[config.mk]
export PLATFORM = ihp-sg13g2
export DESIGN_NAME = alu_seq_responder
export DESIGN_NICKNAME = d
export VERILOG_FILES = /design/src/rtl/alu_pkg.sv /design/src/rtl/alu_iter_unit.sv /design/src/rtl/alu_seq_responder.sv
export SDC_FILE = /design/constraint.sdc
export NUM_CORES = 1
export LEC_CHECK = 0
export BUFFER_PORTS_ARGS = -buffer_cell sg13g2_buf_2
export CAP_MARGIN = 20
export CORE_MARGIN = 20
export CORE_UTILIZATION = 40
export CTS_CLUSTER_DIAMETER = 100
export CTS_CLUSTER_SIZE = 5
export DETAILED_ROUTE_END_ITERATION = 10
export SYNTH_ARGS = -nofsm -noshare
export SYNTH_HDL_FRONTEND = slang
export SYNTH_SLANG_ARGS = --single-unit
[constraint.sdc]
create_clock -name clk -period 4.7 [get_ports clk]
set_input_delay 0.705 -clock clk [delete_from_list [all_inputs] [get_ports clk]]
set_output_delay 0.705 -clock clk [all_outputs]
set_load 0.01 [all_outputs]
[src/rtl/alu_pkg.sv]
// ---------------------------------------------------------------------------
// alu_pkg
// Shared definitions for the sequential ALU responder: opcode encodings,
// FSM state encoding and the iteration count of the multi-cycle datapath.
// ---------------------------------------------------------------------------
package alu_pkg;

   localparam logic [2:0] OP_ADD  = 3'b000;
   localparam logic [2:0] OP_SUB  = 3'b001;
   localparam logic [2:0] OP_AND  = 3'b010;
   localparam logic [2:0] OP_OR   = 3'b011;
   localparam logic [2:0] OP_XOR  = 3'b100;
   localparam logic [2:0] OP_MUL  = 3'b101;
   localparam logic [2:0] OP_DIV  = 3'b110;
   localparam logic [2:0] OP_NONE = 3'b111;

   typedef enum logic [1:0] {
      ST_IDLE = 2'b00,
      ST_CALC = 2'b01,
      ST_DONE = 2'b10
   } state_e;

   // Number of CALC cycles used by mul/div (one operand bit per cycle).
   localparam int unsigned ITER_COUNT = 32'd4;
   localparam logic [1:0]  ITER_LAST  = 2'(ITER_COUNT - 32'd1);

   // True for opcodes served by the iterative datapath.
   function automatic logic is_iter_op(input logic [2:0] sel);
      return (sel == OP_MUL) || (sel == OP_DIV);
   endfunction

endpackage

[src/rtl/alu_iter_unit.sv]
// ---------------------------------------------------------------------------
// alu_iter_unit
// Iterative 4x4 datapath: shift-add multiply (multiplier LSB first) and
// restoring divide (quotient MSB first), one bit per step.
// Ports:
//   clk, rst   : clock, synchronous active-high reset
//   start_i    : load operands (a_i, b_i) and the operation (div_i)
//   div_i      : 1 = divide a_i / b_i, 0 = multiply a_i * b_i
//   step_i     : perform one iteration
//   done_o     : high during the final step; result_o is valid then
//   result_o   : product, or {4'b0, quotient}
// ---------------------------------------------------------------------------
module alu_iter_unit
   import alu_pkg::*;
(
   input  logic       clk,
   input  logic       rst,
   input  logic       start_i,
   input  logic       div_i,
   input  logic [3:0] a_i,
   input  logic [3:0] b_i,
   input  logic       step_i,
   output logic       done_o,
   output logic [7:0] result_o
);

   // mul: acc = partial product, sh = shifted multiplicand, mq = multiplier
   // div: acc = remainder, sh[3:0] = divisor, mq = dividend shifting out
   //      while quotient bits shift in from the right
   logic       div_q, div_d;
   logic [7:0] acc_q, acc_d;
   logic [7:0] sh_q,  sh_d;
   logic [3:0] mq_q,  mq_d;
   logic [1:0] cnt_q, cnt_d;

   logic [7:0] addend_s;
   logic [4:0] trial_s;
   logic [4:0] diff_s;
   logic       fits_s;

   assign addend_s = mq_q[0] ? sh_q : 8'h00;
   assign trial_s  = {acc_q[3:0], mq_q[3]};
   assign diff_s   = trial_s - {1'b0, sh_q[3:0]};
   assign fits_s   = (trial_s >= {1'b0, sh_q[3:0]});

   // Next-state computation for load and iteration steps.
   always_comb begin
      div_d = div_q;
      acc_d = acc_q;
      sh_d  = sh_q;
      mq_d  = mq_q;
      cnt_d = cnt_q;
      if (start_i) begin
         div_d = div_i;
         acc_d = 8'h00;
         sh_d  = {4'h0, (div_i ? b_i : a_i)};
         mq_d  = div_i ? a_i : b_i;
         cnt_d = 2'd0;
      end else if (step_i) begin
         if (div_q) begin
            acc_d = {3'b000, (fits_s ? diff_s : trial_s)};
            mq_d  = {mq_q[2:0], fits_s};
         end else begin
            acc_d = acc_q + addend_s;
            sh_d  = {sh_q[6:0], 1'b0};
            mq_d  = {1'b0, mq_q[3:1]};
         end
         // Saturate: the counter never wraps into a fifth iteration.
         cnt_d = (cnt_q == ITER_LAST) ? cnt_q : (cnt_q + 2'd1);
      end else begin
         cnt_d = cnt_q;
      end
   end

   // Datapath registers.
   always_ff @(posedge clk) begin
      if (rst) begin
         div_q <= 1'b0;
         acc_q <= 8'h00;
         sh_q  <= 8'h00;
         mq_q  <= 4'h0;
         cnt_q <= 2'd0;
      end else begin
         div_q <= div_d;
         acc_q <= acc_d;
         sh_q  <= sh_d;
         mq_q  <= mq_d;
         cnt_q <= cnt_d;
      end
   end

   // The final step's outcome is presented combinationally so the caller can
   // register it on the same edge that ends CALC.
   assign done_o   = step_i && (cnt_q == ITER_LAST);
   assign result_o = div_q ? {4'h0, mq_d} : acc_d;

endmodule

[src/rtl/alu_seq_responder.sv]
// ---------------------------------------------------------------------------
// alu_seq_responder
// Command/response ALU on 4-bit unsigned operands. A command is captured in
// IDLE, evaluated in CALC (1 cycle, or 4 for mul/div) and held in DONE until
// the response handshake.
// Ports:
//   clk, rst                     : clock, synchronous active-high reset
//   cmd_valid/cmd_ready          : command handshake
//   cmd_a, cmd_b, cmd_sel        : operands and opcode
//   rsp_valid/rsp_ready          : response handshake
//   rsp_result                   : 8-bit result
//   rsp_carry, rsp_zero, rsp_divz: borrow, zero and divide-by-zero flags
//   busy                         : state is not IDLE
// ---------------------------------------------------------------------------
module alu_seq_responder
   import alu_pkg::*;
(
   input  logic       clk,
   input  logic       rst,
   input  logic       cmd_valid,
   output logic       cmd_ready,
   input  logic [3:0] cmd_a,
   input  logic [3:0] cmd_b,
   input  logic [2:0] cmd_sel,
   output logic       rsp_valid,
   input  logic       rsp_ready,
   output logic [7:0] rsp_result,
   output logic       rsp_carry,
   output logic       rsp_zero,
   output logic       rsp_divz,
   output logic       busy
);

   state_e     state_q;
   logic [3:0] a_q, b_q;
   logic [2:0] sel_q;
   logic       cmd_ready_q, rsp_valid_q, busy_q;
   logic [7:0] result_q;
   logic       carry_q, zero_q, divz_q;

   logic       iter_start_s, iter_step_s, iter_done_s;
   logic [7:0] iter_result_s;
   logic [8:0] sub_s;
   logic [7:0] sc_result_s;
   logic       sc_carry_s;

   assign iter_start_s = (state_q == ST_IDLE) && cmd_valid;
   assign iter_step_s  = (state_q == ST_CALC) && is_iter_op(sel_q);
   assign sub_s        = {5'b00000, a_q} - {5'b00000, b_q};

   alu_iter_unit u_iter (
      .clk      (clk),
      .rst      (rst),
      .start_i  (iter_start_s),
      .div_i    (cmd_sel == OP_DIV),
      .a_i      (cmd_a),
      .b_i      (cmd_b),
      .step_i   (iter_step_s),
      .done_o   (iter_done_s),
      .result_o (iter_result_s)
   );

   // Single-cycle operations on the captured operands.
   always_comb begin
      sc_result_s = 8'h00;
      sc_carry_s  = 1'b0;
      case (sel_q)
         OP_ADD:  sc_result_s = {3'b000, ({1'b0, a_q} + {1'b0, b_q})};
         OP_SUB:  begin
            sc_result_s = sub_s[7:0];
            sc_carry_s  = sub_s[8];
         end
         OP_AND:  sc_result_s = {4'h0, (a_q & b_q)};
         OP_OR:   sc_result_s = {4'h0, (a_q | b_q)};
         OP_XOR:  sc_result_s = {4'h0, (a_q ^ b_q)};
         default: sc_result_s = 8'h00;
      endcase
   end

   // Control FSM with registered handshake and response outputs.
   always_ff @(posedge clk) begin
      if (rst) begin
         state_q     <= ST_IDLE;
         a_q         <= 4'h0;
         b_q         <= 4'h0;
         sel_q       <= 3'b000;
         cmd_ready_q <= 1'b1;
         rsp_valid_q <= 1'b0;
         busy_q      <= 1'b0;
         result_q    <= 8'h00;
         carry_q     <= 1'b0;
         zero_q      <= 1'b0;
         divz_q      <= 1'b0;
      end else begin
         case (state_q)
            ST_IDLE: begin
               if (cmd_valid) begin
                  a_q         <= cmd_a;
                  b_q         <= cmd_b;
                  sel_q       <= cmd_sel;
                  state_q     <= ST_CALC;
                  cmd_ready_q <= 1'b0;
                  busy_q      <= 1'b1;
               end
            end
            ST_CALC: begin
               if (is_iter_op(sel_q)) begin
                  if (iter_done_s) begin
                     state_q     <= ST_DONE;
                     rsp_valid_q <= 1'b1;
                     carry_q     <= 1'b0;
                     if ((sel_q == OP_DIV) && (b_q == 4'h0)) begin
                        result_q <= 8'hFF;
                        zero_q   <= 1'b0;
                        divz_q   <= 1'b1;
                     end else begin
                        result_q <= iter_result_s;
                        zero_q   <= (iter_result_s == 8'h00);
                        divz_q   <= 1'b0;
                     end
                  end
               end else begin
                  state_q     <= ST_DONE;
                  rsp_valid_q <= 1'b1;
                  result_q    <= sc_result_s;
                  carry_q     <= sc_carry_s;
                  zero_q      <= (sc_result_s == 8'h00);
                  divz_q      <= 1'b0;
               end
            end
            ST_DONE: begin
               if (rsp_ready) begin
                  state_q     <= ST_IDLE;
                  rsp_valid_q <= 1'b0;
                  busy_q      <= 1'b0;
                  cmd_ready_q <= 1'b1;
               end
            end
            default: begin
               state_q     <= ST_IDLE;
               cmd_ready_q <= 1'b1;
               rsp_valid_q <= 1'b0;
               busy_q      <= 1'b0;
            end
         endcase
      end
   end

   assign cmd_ready  = cmd_ready_q;
   assign rsp_valid  = rsp_valid_q;
   assign busy       = busy_q;
   assign rsp_result = result_q;
   assign rsp_carry  = carry_q;
   assign rsp_zero   = zero_q;
   assign rsp_divz   = divz_q;

endmodule

==> flow_metrics.py, run 1 <==
metrics = {
    "run_status": {
        "outcome": "completed",
    },
    "synthesis": {
        "synth.distinct_cells": 36,
        "synthesis.instances": 578,
        "seq_area_frac_synth_pct": 32.3,
        "avgSynthCellArea_um2": 13.1,
        "yosysWarnings": 1,
        "synthFlopType": "dfrbpq_1",
        "synth-seq-cells": 50,
        "synth_area_um2": 7580,
    },
    "cts": {
        "cts_setup_buffers": 0,
        "cts_buffers": 9,
        "cts_resized": 0,
        "cts_buffer_depth": 2,
        "cts_tree": "built",
        "clk_pin_slew_ns": 0.06,
        "holdBufCountCts": 0,
        "cts_root_buf": "buf_4",
        "cts_sinks": 50,
        "htree_levels": 3,
        "clk_latency_ns": 0.25,
    },
    "timing": {
        "setup_violations": 0,
        "layout_min_cycle_time_ns": 2.21,
        "post-route-period-util_pct": 47.0,
        "max_freq_mhz": 453,
        "rsz0062_at_grt": "false",
        "tns_ns": 0,
        "fanout_violations": 0,
        "hold_viol": 0,
        "finalClockSkew_ns": 0.00918,
        "drv_slew": 0,
        "worst_pin_slew_ns": 0.469,
        "slew_headroom_pct": 81.3,
    },
    "global_route": {
        "grt_max_degree": 9,
        "antenna_found_initial": 0,
        "grt_pass1_vias": 4114,
        "grt_pass1_wl_um": 25200,
        "grt.total_usage_pct": 6.81,
        "grt.overflow.total": 0,
    },
    "route": {
        "drt-total-wl_um": 15600,
        "wire_per_inst_um": 23.4,
        "via_per_inst": 6.39,
        "num_vias": 4251,
        "final_antenna_net_count": 0,
        "drc_errors": 0,
        "first_iter_violations": 237,
        "firstDrtPassIters": 5,
    },
    "critical_path": {
        "crit_path_end_kind": "flop",
        "crit_end": "rsp_zero",
        "critPathKind": "reg -> reg",
        "r2r_slack_ns": 2.49,
        "critPathLaunch": "u_iter.acc_q[2]",
        "path_max_fanout": 8,
        "start_kind": "flop",
        "cp_cell_sequence": "buf_1, a21oi_2, a221oi_1, nand3_1, a21o_1, nand3_1, mux2_1, nor4_2, a21oi_1, o21ai_1",
        "worst_ep_arrival_time_ns": 2.33,
        "required_ns": 4.82,
        "slowest_stage": "a221oi_1",
        "reg2reg_from": "u_iter.acc_q[2]",
        "rr_worst_depth": 10,
        "cp_slowest_stage_delay_ns": 0.42,
        "critPathMostFrequentCell": "nand3_1",
        "rr_endpoint": "rsp_zero",
    },
    "floorplanning": {
        "die_h_um": 178,
        "num_rows": 35,
        "nWellTaps": 0,
        "die_w_um": 178,
        "start_util_pct": 41.7,
        "ioPinCount": 29,
        "die_area_um2": 31500,
        "coreArea_um2": 18200,
    },
    "cells_and_area": {
        "multi_input_area_um2": 4450,
        "ff_latch_area_um2": 2450,
        "syn_to_final_growth_pct": 7.64,
        "fin_util_pct": 44.9,
        "n_fill_cell": 1152,
        "layout-drive-gt1-share_pct": 7.07,
        "layout_commonest_cell": "nand2_1",
        "nNetsFinal": 676,
        "stdcell_area_um2": 8150,
        "antenna_cells": 0,
        "layout_common_cells": "80 x nand2_1, 66 x a21oi_1, 54 x nor2_1",
    },
    "power_and_ir_drop": {
        "powerDensity_nw_per_um2": 114,
        "irDropWorstVdd_v": 0.00321,
        "leakage_nw": 648,
    },
    "placed_design": {
        "port_buffers": 28,
        "place_area_um2": 7990,
        "hpwl_um": 12200,
        "gp_congestion": 0.453,
    },
    "worst_hold_path": {
        "hold_path_class": "reg -> reg",
        "min_path_cells": 2,
    },
    "job": {
        "maxCapViolCount": 0,
    },
}
where the power goes:
group	switching [W]	internal, W
Sequential	0.0000139	0.000596
Combinational	0.0000836	0.0000522
Clock	0.000108	0.0000747
layout make-up:
class	count	area share [%]
flip-flops and latches	50	30.0
clock inverters	6	0.401
inverters	20	1.40
repair buffers	78	7.57
multi-input cells	452	54.5
clock buffers	9	1.60
tie cells	50	4.45
metal layers:
layer | global-route usage (%) | routed length, um
Metal5 | 0 | 0
Metal4 | 0 | 796
Metal3 | 10.5 | 6780
Metal2 | 17.5 | 8020
worst min-delay path by stage:
stage,startpoint,endpoint,slack [ns]
after global placement,rsp_divz,rsp_divz,0.29
after global routing,rsp_result[2],rsp_result[2],0.32
final,rsp_result[2],rsp_result[2],0.30
after detailed placement,rsp_carry,rsp_carry,0.29
after CTS,rsp_carry,rsp_carry,0.30
after floorplan,u_iter.sh_q[7],u_iter.sh_q[7],0.28
cell families after synthesis:
logic type             share of synthesized area (%)
AND/OR/NAND/NOR                                 29.1
flip-flops                                      32.3
multiplexers                                    4.55
other                                         0.0958
XOR/XNOR                                        3.64
buffers and inverters                           8.86
AO/OA/AOI/OAI                                   21.4
synth_stat cells, drive strengths merged (14+ instances only):
library cell	n	area [um^2]
nand2b	16	145
o21ai	45	408
buf	55	557
nor3	15	136
nand2	80	581
inv	20	114
mux2	19	345
dfrbpq	50	2450
a221oi	16	232
a22oi	14	152
a21o	17	216
nand3	26	236
xnor2	15	218
a21oi	67	613
nor2	56	414
sequential cells by signal, summed over array words and instances, names as in the netlist, 2 cells and up:
name          cells
rsp_result        8
a_q               4
u_iter.mq_q       4
u_iter.cnt_q      2
u_iter.sh_q       8
u_iter.acc_q      8
sel_q             3
b_q               4
state_q           2
stage by stage:
stage / std cells / hold WS [ns] / setup WS, ns / total power [W]
after global placement: 650 / 0.286 / 2.57 / 0.000750
after global routing: 665 / 0.321 / 2.26 / 0.000969
after floorplan: 627 / 0.278 / 2.81 / 0.000719
final: 665 / 0.300 / 2.49 / 0.000929
after detailed placement: 650 / 0.289 / 2.54 / 0.000753
after CTS: 665 / 0.303 / 2.53 / 0.000934
worst max-delay path, delay by kind of cell (launching register included):
family	cells	cell delay [ns]
flip-flops	1	0.20
buffers and inverters	1	0.18
AO/OA/AOI/OAI	5	0.91
AND/OR/NAND/NOR	3	0.60
multiplexers	1	0.19
(Power assumes the default switching activity.)
==> run 2: changes to the inputs <==
==> constraint.sdc (replaced) <==
create_clock -name clk -period 1.8 [get_ports clk]
set_input_delay 0.27 -clock clk [delete_from_list [all_inputs] [get_ports clk]]
set_output_delay 0.27 -clock clk [all_outputs]
set_load 0.01 [all_outputs]
==> run 2 against run 1 <==
  * Maximum frequency grew 31%
  * Non-clock buffer count grew 21
  * Register-to-register slack lost 2.4 ns
  * Clock power grew to 2.6 times the previous value
  * Total power grew to 2.6 times the previous value
  * Critical endpoint unchanged
  * Largest power group unchanged
==> flow_metrics.py, run 2 (synthesis results as in run 1) <==
metrics = {
    "critical_path": {
        "required_ns": 1.91,
        "slowest_stage": "dfrbpq_2",
        "cp_cell_sequence": "nand3_1, a221oi_1, buf_2, buf_1, xnor2_1, a21o_1, a21oi_1, mux2_1, nor4_1, nand3b_1, o21ai_1",
        "crit_buf_inv": 2,
        "critPathKind": "reg -> reg",
        "cp_top_family": "compound AO/OA/AOI/OAI gates",
        "crit_path_end_kind": "flop",
        "path_depth": 11,
        "rr_worst_depth": 11,
        "worst_ep_arrival_time_ns": 1.80,
        "cp_slowest_stage_delay_ns": 0.22,
        "r2r_slack_ns": 0.11,
        "reg2reg_from": "u_iter.acc_q[0]",
        "path_max_fanout": 7,
        "start_kind": "flop",
        "rr_endpoint": "rsp_zero",
    },
    "placed_design": {
        "dp.cells": 666,
        "hpwl_um": 12500,
        "port_buffers": 28,
        "gp_congestion": 0.456,
    },
    "route": {
        "wire_per_inst_um": 22.9,
        "firstDrtPassIters": 4,
        "num_vias": 4308,
        "drc_errors": 0,
        "routed-wl-metal4_um": 787,
        "metal3_length_um": 6740,
        "first_iter_violations": 217,
        "drt-metal2-wl_um": 8200,
        "via_per_inst": 6.28,
        "final_antenna_net_count": 0,
        "drt-total-wl_um": 15700,
    },
    "global_route": {
        "antenna_found_initial": 0,
        "grt_max_degree": 9,
        "grt_pass1_wl_um": 25100,
        "grt.overflow.total": 0,
        "grt_pass1_vias": 4143,
        "grt.total_usage_pct": 6.77,
    },
    "timing": {
        "drv_slew": 0,
        "tns_ns": 0,
        "slew_headroom_pct": 88.9,
        "finalClockSkew_ns": 0.00773,
        "worst_pin_slew_ns": 0.279,
        "hold_viol": 0,
        "rsz0062_at_grt": "false",
        "setup_violations": 0,
        "layout_min_cycle_time_ns": 1.69,
        "post-route-period-util_pct": 94.0,
        "fanout_violations": 0,
        "max_freq_mhz": 591,
    },
    "cells_and_area": {
        "final_cells": 686,
        "layout-drive-gt1-share_pct": 8.31,
        "antenna_cells": 0,
        "n_fill_cell": 1148,
        "layout_common_cells": "80 x nand2_1, 66 x a21oi_1, 66 x buf_1",
        "syn_to_final_growth_pct": 9.89,
        "layout_commonest_cell": "nand2_1",
        "nNetsFinal": 697,
    },
    "cts": {
        "cts_buffer_depth": 2,
        "cts_sinks": 50,
        "cts_buffers": 9,
        "clk_latency_ns": 0.24,
        "cts_root_buf": "buf_4",
        "clk_pin_slew_ns": 0.06,
        "htree_levels": 3,
        "cts_tree": "built",
    },
    "power_and_ir_drop": {
        "seq_power_share_pct": 65.8,
        "p_int_w": 0.00189,
        "powerDensity_nw_per_um2": 292,
        "irDropWorstVdd_v": 0.00668,
        "power_frac_comb_pct": 14.8,
        "leakage_nw": 638,
        "swShare_pct": 21.9,
        "power_w": 0.00243,
        "clockPowerShare_pct": 19.4,
        "p_switching_w": 0.000533,
    },
    "floorplanning": {
        "die_area_um2": 31500,
        "num_rows": 35,
        "coreArea_um2": 18200,
        "die_h_um": 178,
        "ioPinCount": 29,
        "nWellTaps": 0,
        "start_util_pct": 41.7,
        "die_w_um": 178,
    },
    "worst_hold_path": {
        "hold_path_class": "in -> reg",
        "holdPathEnd": "rsp_result[0]",
        "hp-start": "rst",
        "min_path_cells": 2,
    },
    "run_status": {
        "outcome": "completed",
    },
    "job": {
        "maxCapViolCount": 0,
    },
}
-- run 2: cell count changes in the layout (fill, tap and decap cells not counted) --
cell,delta
buf_1,+16
buf_2,+5
dfrbpq_1,-5
dfrbpq_2,+5
-- run 2: worst max path at each step --
stage,to,slack [ns],start
CTS,rsp_zero,0.002,u_iter.acc_q[2]
finish,rsp_zero,0.11,u_iter.acc_q[0]
global route,rsp_zero,0.006,u_iter.acc_q[0]
floorplan,rsp_zero,0.16,u_iter.acc_q[2]
detailed placement,rsp_zero,0.02,u_iter.acc_q[2]
global placement,rsp_zero,0.09,u_iter.acc_q[2]
-- run 2: through the flow --
step                util (%)  worst slack [ns]  hold slack, ns  instance area (um^2)
floorplan                  -             0.162           0.278                  7930
global placement        44.7            0.0912           0.285                  8110
detailed placement      44.7            0.0195           0.288                  8110
CTS                     45.6           0.00223           0.179                  8270
global route            45.8           0.00565           0.180                  8320
finish                  45.8             0.108           0.197                  8320
-- run 2: power by group through the flow --
stage          Clock, W  Sequential, W  Combinational [W]
6_report       0.000470        0.00160           0.000359
5_1_grt        0.000525        0.00160           0.000401
4_1_cts        0.000484        0.00160           0.000357
3_5_place_dp          0        0.00162           0.000355
3_3_place_gp          0        0.00162           0.000350
2_1_floorplan         0        0.00159           0.000283
-- run 2: area by class of cell --
class / count / area [um^2] / share of cell area (%)
multi-input cells: 452 / 4450 / 53.4
flip-flops and latches: 50 / 2460 / 29.5
repair buffers: 99 / 778 / 9.35
tie cells: 50 / 363 / 4.36
clock buffers: 9 / 131 / 1.57
inverters: 20 / 114 / 1.37
clock inverters: 6 / 32.7 / 0.392
-- run 2: timing repair --
item	CTS	global route
resized for setup	0	8
pin swaps	1	9
hold buffers	0	0
cloned	0	0
setup buffers	0	5
setup endpoints to repair	1	6
-- run 2: metal layers --
layer	part of all wire (%)	vias to the layer above	global-route usage, %
Metal1	-	2211	-
Metal2	52	1962	17.5
Metal3	43	135	10.2
Metal4	5.0	0	0.362
Metal5	0	-	0
==> run 3: changes to the inputs <==
--- a/config.mk
+++ b/config.mk
@@ -12,6 +12,7 @@
 export CTS_CLUSTER_DIAMETER = 100
 export CTS_CLUSTER_SIZE = 5
 export DETAILED_ROUTE_END_ITERATION = 10
+export SETUP_SLACK_MARGIN = 0.4
 export SYNTH_ARGS = -nofsm -noshare
 export SYNTH_HDL_FRONTEND = slang
 export SYNTH_SLANG_ARGS = --single-unit
==> run 3 against run 2 <==
  * Clock-buffer cell count up 1
  * Largest cell class unchanged
  * Critical endpoint unchanged
  * Utilization up 3.9 points
  * Highest routed layer unchanged
  * Sequential power about the same
  * Final cell count up 9.5%
==> flow_metrics.py, run 3 (synthesis results as in run 1) <==
metrics = {
    "timing": {
        "finalClockSkew_ns": 0.00695,
        "setup_ws_ns": 0.0906,
        "setup_violations": 0,
        "post-route-period-util_pct": 95.0,
        "slew_headroom_pct": 89.4,
        "layout_min_cycle_time_ns": 1.71,
        "max_freq_mhz": 585,
        "worst_pin_slew_ns": 0.266,
        "hold_ws_ns": 0.202,
        "hold_viol": 0,
        "fanout_violations": 0,
        "drv_slew": 0,
        "rsz0062_at_grt": "true",
    },
    "cts": {
        "htree_levels": 3,
        "clk_pin_slew_ns": 0.06,
        "cts_sinks": 50,
        "cts_root_buf": "buf_4",
        "cts_tree": "built",
        "clk_latency_ns": 0.24,
        "cts_buffer_depth": 2,
        "cts_buffers": 9,
    },
    "placed_design": {
        "gp_congestion": 0.496,
        "port_buffers": 28,
        "place_worst_setup_slack_ns": -0.0330,
        "dp.cells": 664,
        "hpwl_um": 12400,
    },
    "cells_and_area": {
        "antenna_cells": 0,
        "layout-drive-gt1-share_pct": 14.2,
        "nNetsFinal": 761,
        "fin_util_pct": 49.8,
        "layout_common_cells": "105 x buf_1, 78 x nand2_1, 58 x a21oi_1",
        "syn_to_final_growth_pct": 19.4,
        "final_cells": 751,
        "layout_commonest_cell": "buf_1",
    },
    "floorplanning": {
        "num_rows": 35,
        "die_area_um2": 31500,
        "die_w_um": 178,
        "start_util_pct": 41.7,
        "ioPinCount": 29,
        "die_h_um": 178,
        "coreArea_um2": 18200,
        "nWellTaps": 0,
    },
    "route": {
        "num_vias": 4590,
        "drc_errors": 0,
        "via_per_inst": 6.11,
        "drt-total-wl_um": 16900,
        "final_antenna_net_count": 0,
        "wire_per_inst_um": 22.6,
        "firstDrtPassIters": 4,
        "first_iter_violations": 237,
    },
    "global_route": {
        "grt_pass1_vias": 4366,
        "antenna_found_initial": 0,
        "grt.overflow.total": 0,
        "grt_pass1_wl_um": 25900,
        "grt.total_usage_pct": 6.97,
        "grt_max_degree": 9,
    },
    "critical_path": {
        "r2r_slack_ns": 0.09,
        "crit_path_end_kind": "flop",
        "cp_cell_sequence": "nand3_1, a221oi_1, buf_2, nand3_1, buf_1, buf_1, buf_1, a21oi_1, o21ai_1, mux2_1, nand3b_1, o21ai_1",
        "cp_top_family": "compound AO/OA/AOI/OAI gates",
        "start_kind": "flop",
        "crit_buf_inv": 4,
        "critPathMostFrequentCell": "buf_1",
        "worst_ep_arrival_time_ns": 1.81,
        "critPathKind": "reg -> reg",
        "cp_slowest_stage_delay_ns": 0.22,
        "slowest_stage": "dfrbpq_2",
        "path_max_fanout": 6,
        "required_ns": 1.90,
    },
    "power_and_ir_drop": {
        "leakage_nw": 601,
        "irDropWorstVdd_v": 0.00658,
        "powerDensity_nw_per_um2": 278,
        "power_w": 0.00251,
    },
    "worst_hold_path": {
        "hold_path_class": "in -> reg",
    },
    "job": {
        "maxCapViolCount": 0,
    },
    "run_status": {
        "outcome": "completed",
    },
}
-- run 3: cell count changes in the layout (fill, tap and decap cells not counted), sizes merged --
cell  before  now
buf      108  173
-- run 3: power by group --
group | switching [W] | total (W) | internal, W
sequential | 0.0000340 | 0.00159 | 0.00156
combinational | 0.000248 | 0.000440 | 0.000193
clock | 0.000279 | 0.000481 | 0.000201
-- run 3: cell type report --
class / instances / area (um^2)
fillers: 1118 / 9120
tie cells: 50 / 363
clock inverters: 6 / 32.7
inverters: 20 / 114
multi-input cells: 452 / 4550
repair buffers: 163 / 1380
flip-flops and latches: 50 / 2460
clock buffers: 10 / 138
-- run 3: final timing paths --
check                                      from             end  depth (start not counted)
worst max-delay path            u_iter.acc_q[1]        rsp_zero                         12
worst min-delay path                        rst  u_iter.mq_q[0]                          2
worst max register to register  u_iter.acc_q[1]        rsp_zero                         12
worst min register to register    rsp_result[0]   rsp_result[0]                          2
-- run 3: routing by layer --
metal | track usage, % | vias to the layer above | wire length, um
Metal5 | 0 | - | 0
Metal4 | 0.0869 | 0 | 1040
Metal3 | 11.1 | 191 | 7380
Metal2 | 17.4 | 2060 | 8520
Metal1 | - | 2339 | -
-- run 3: repair_timing --
action	CTS	global route
resized for setup	26	37
cloned	0	0
setup buffers	37	34
endpoints found under the setup margin	37	36
pin swaps	22	38
hold buffers	0	0
-- run 3: worst register-to-register path, delay by kind of cell (launching register included) --
| kind | cells | stage delay (ns) |
|---|---|---|
| simple gates | 3 | 0.37 |
| compound gates | 4 | 0.44 |
| flops | 1 | 0.22 |
| mux | 1 | 0.16 |
| buf+inv | 4 | 0.39 |
-- run 3: per-stage QoR --
| stage | setup TNS, ns | cell area [um^2] |
|---|---|---|
| final | 0 | 9040 |
| after floorplan | 0 | 7930 |
| after global routing | -0.0560 | 9040 |
| after detailed placement | -0.0330 | 8100 |
| after CTS | 0 | 8620 |
| after global placement | 0 | 8100 |
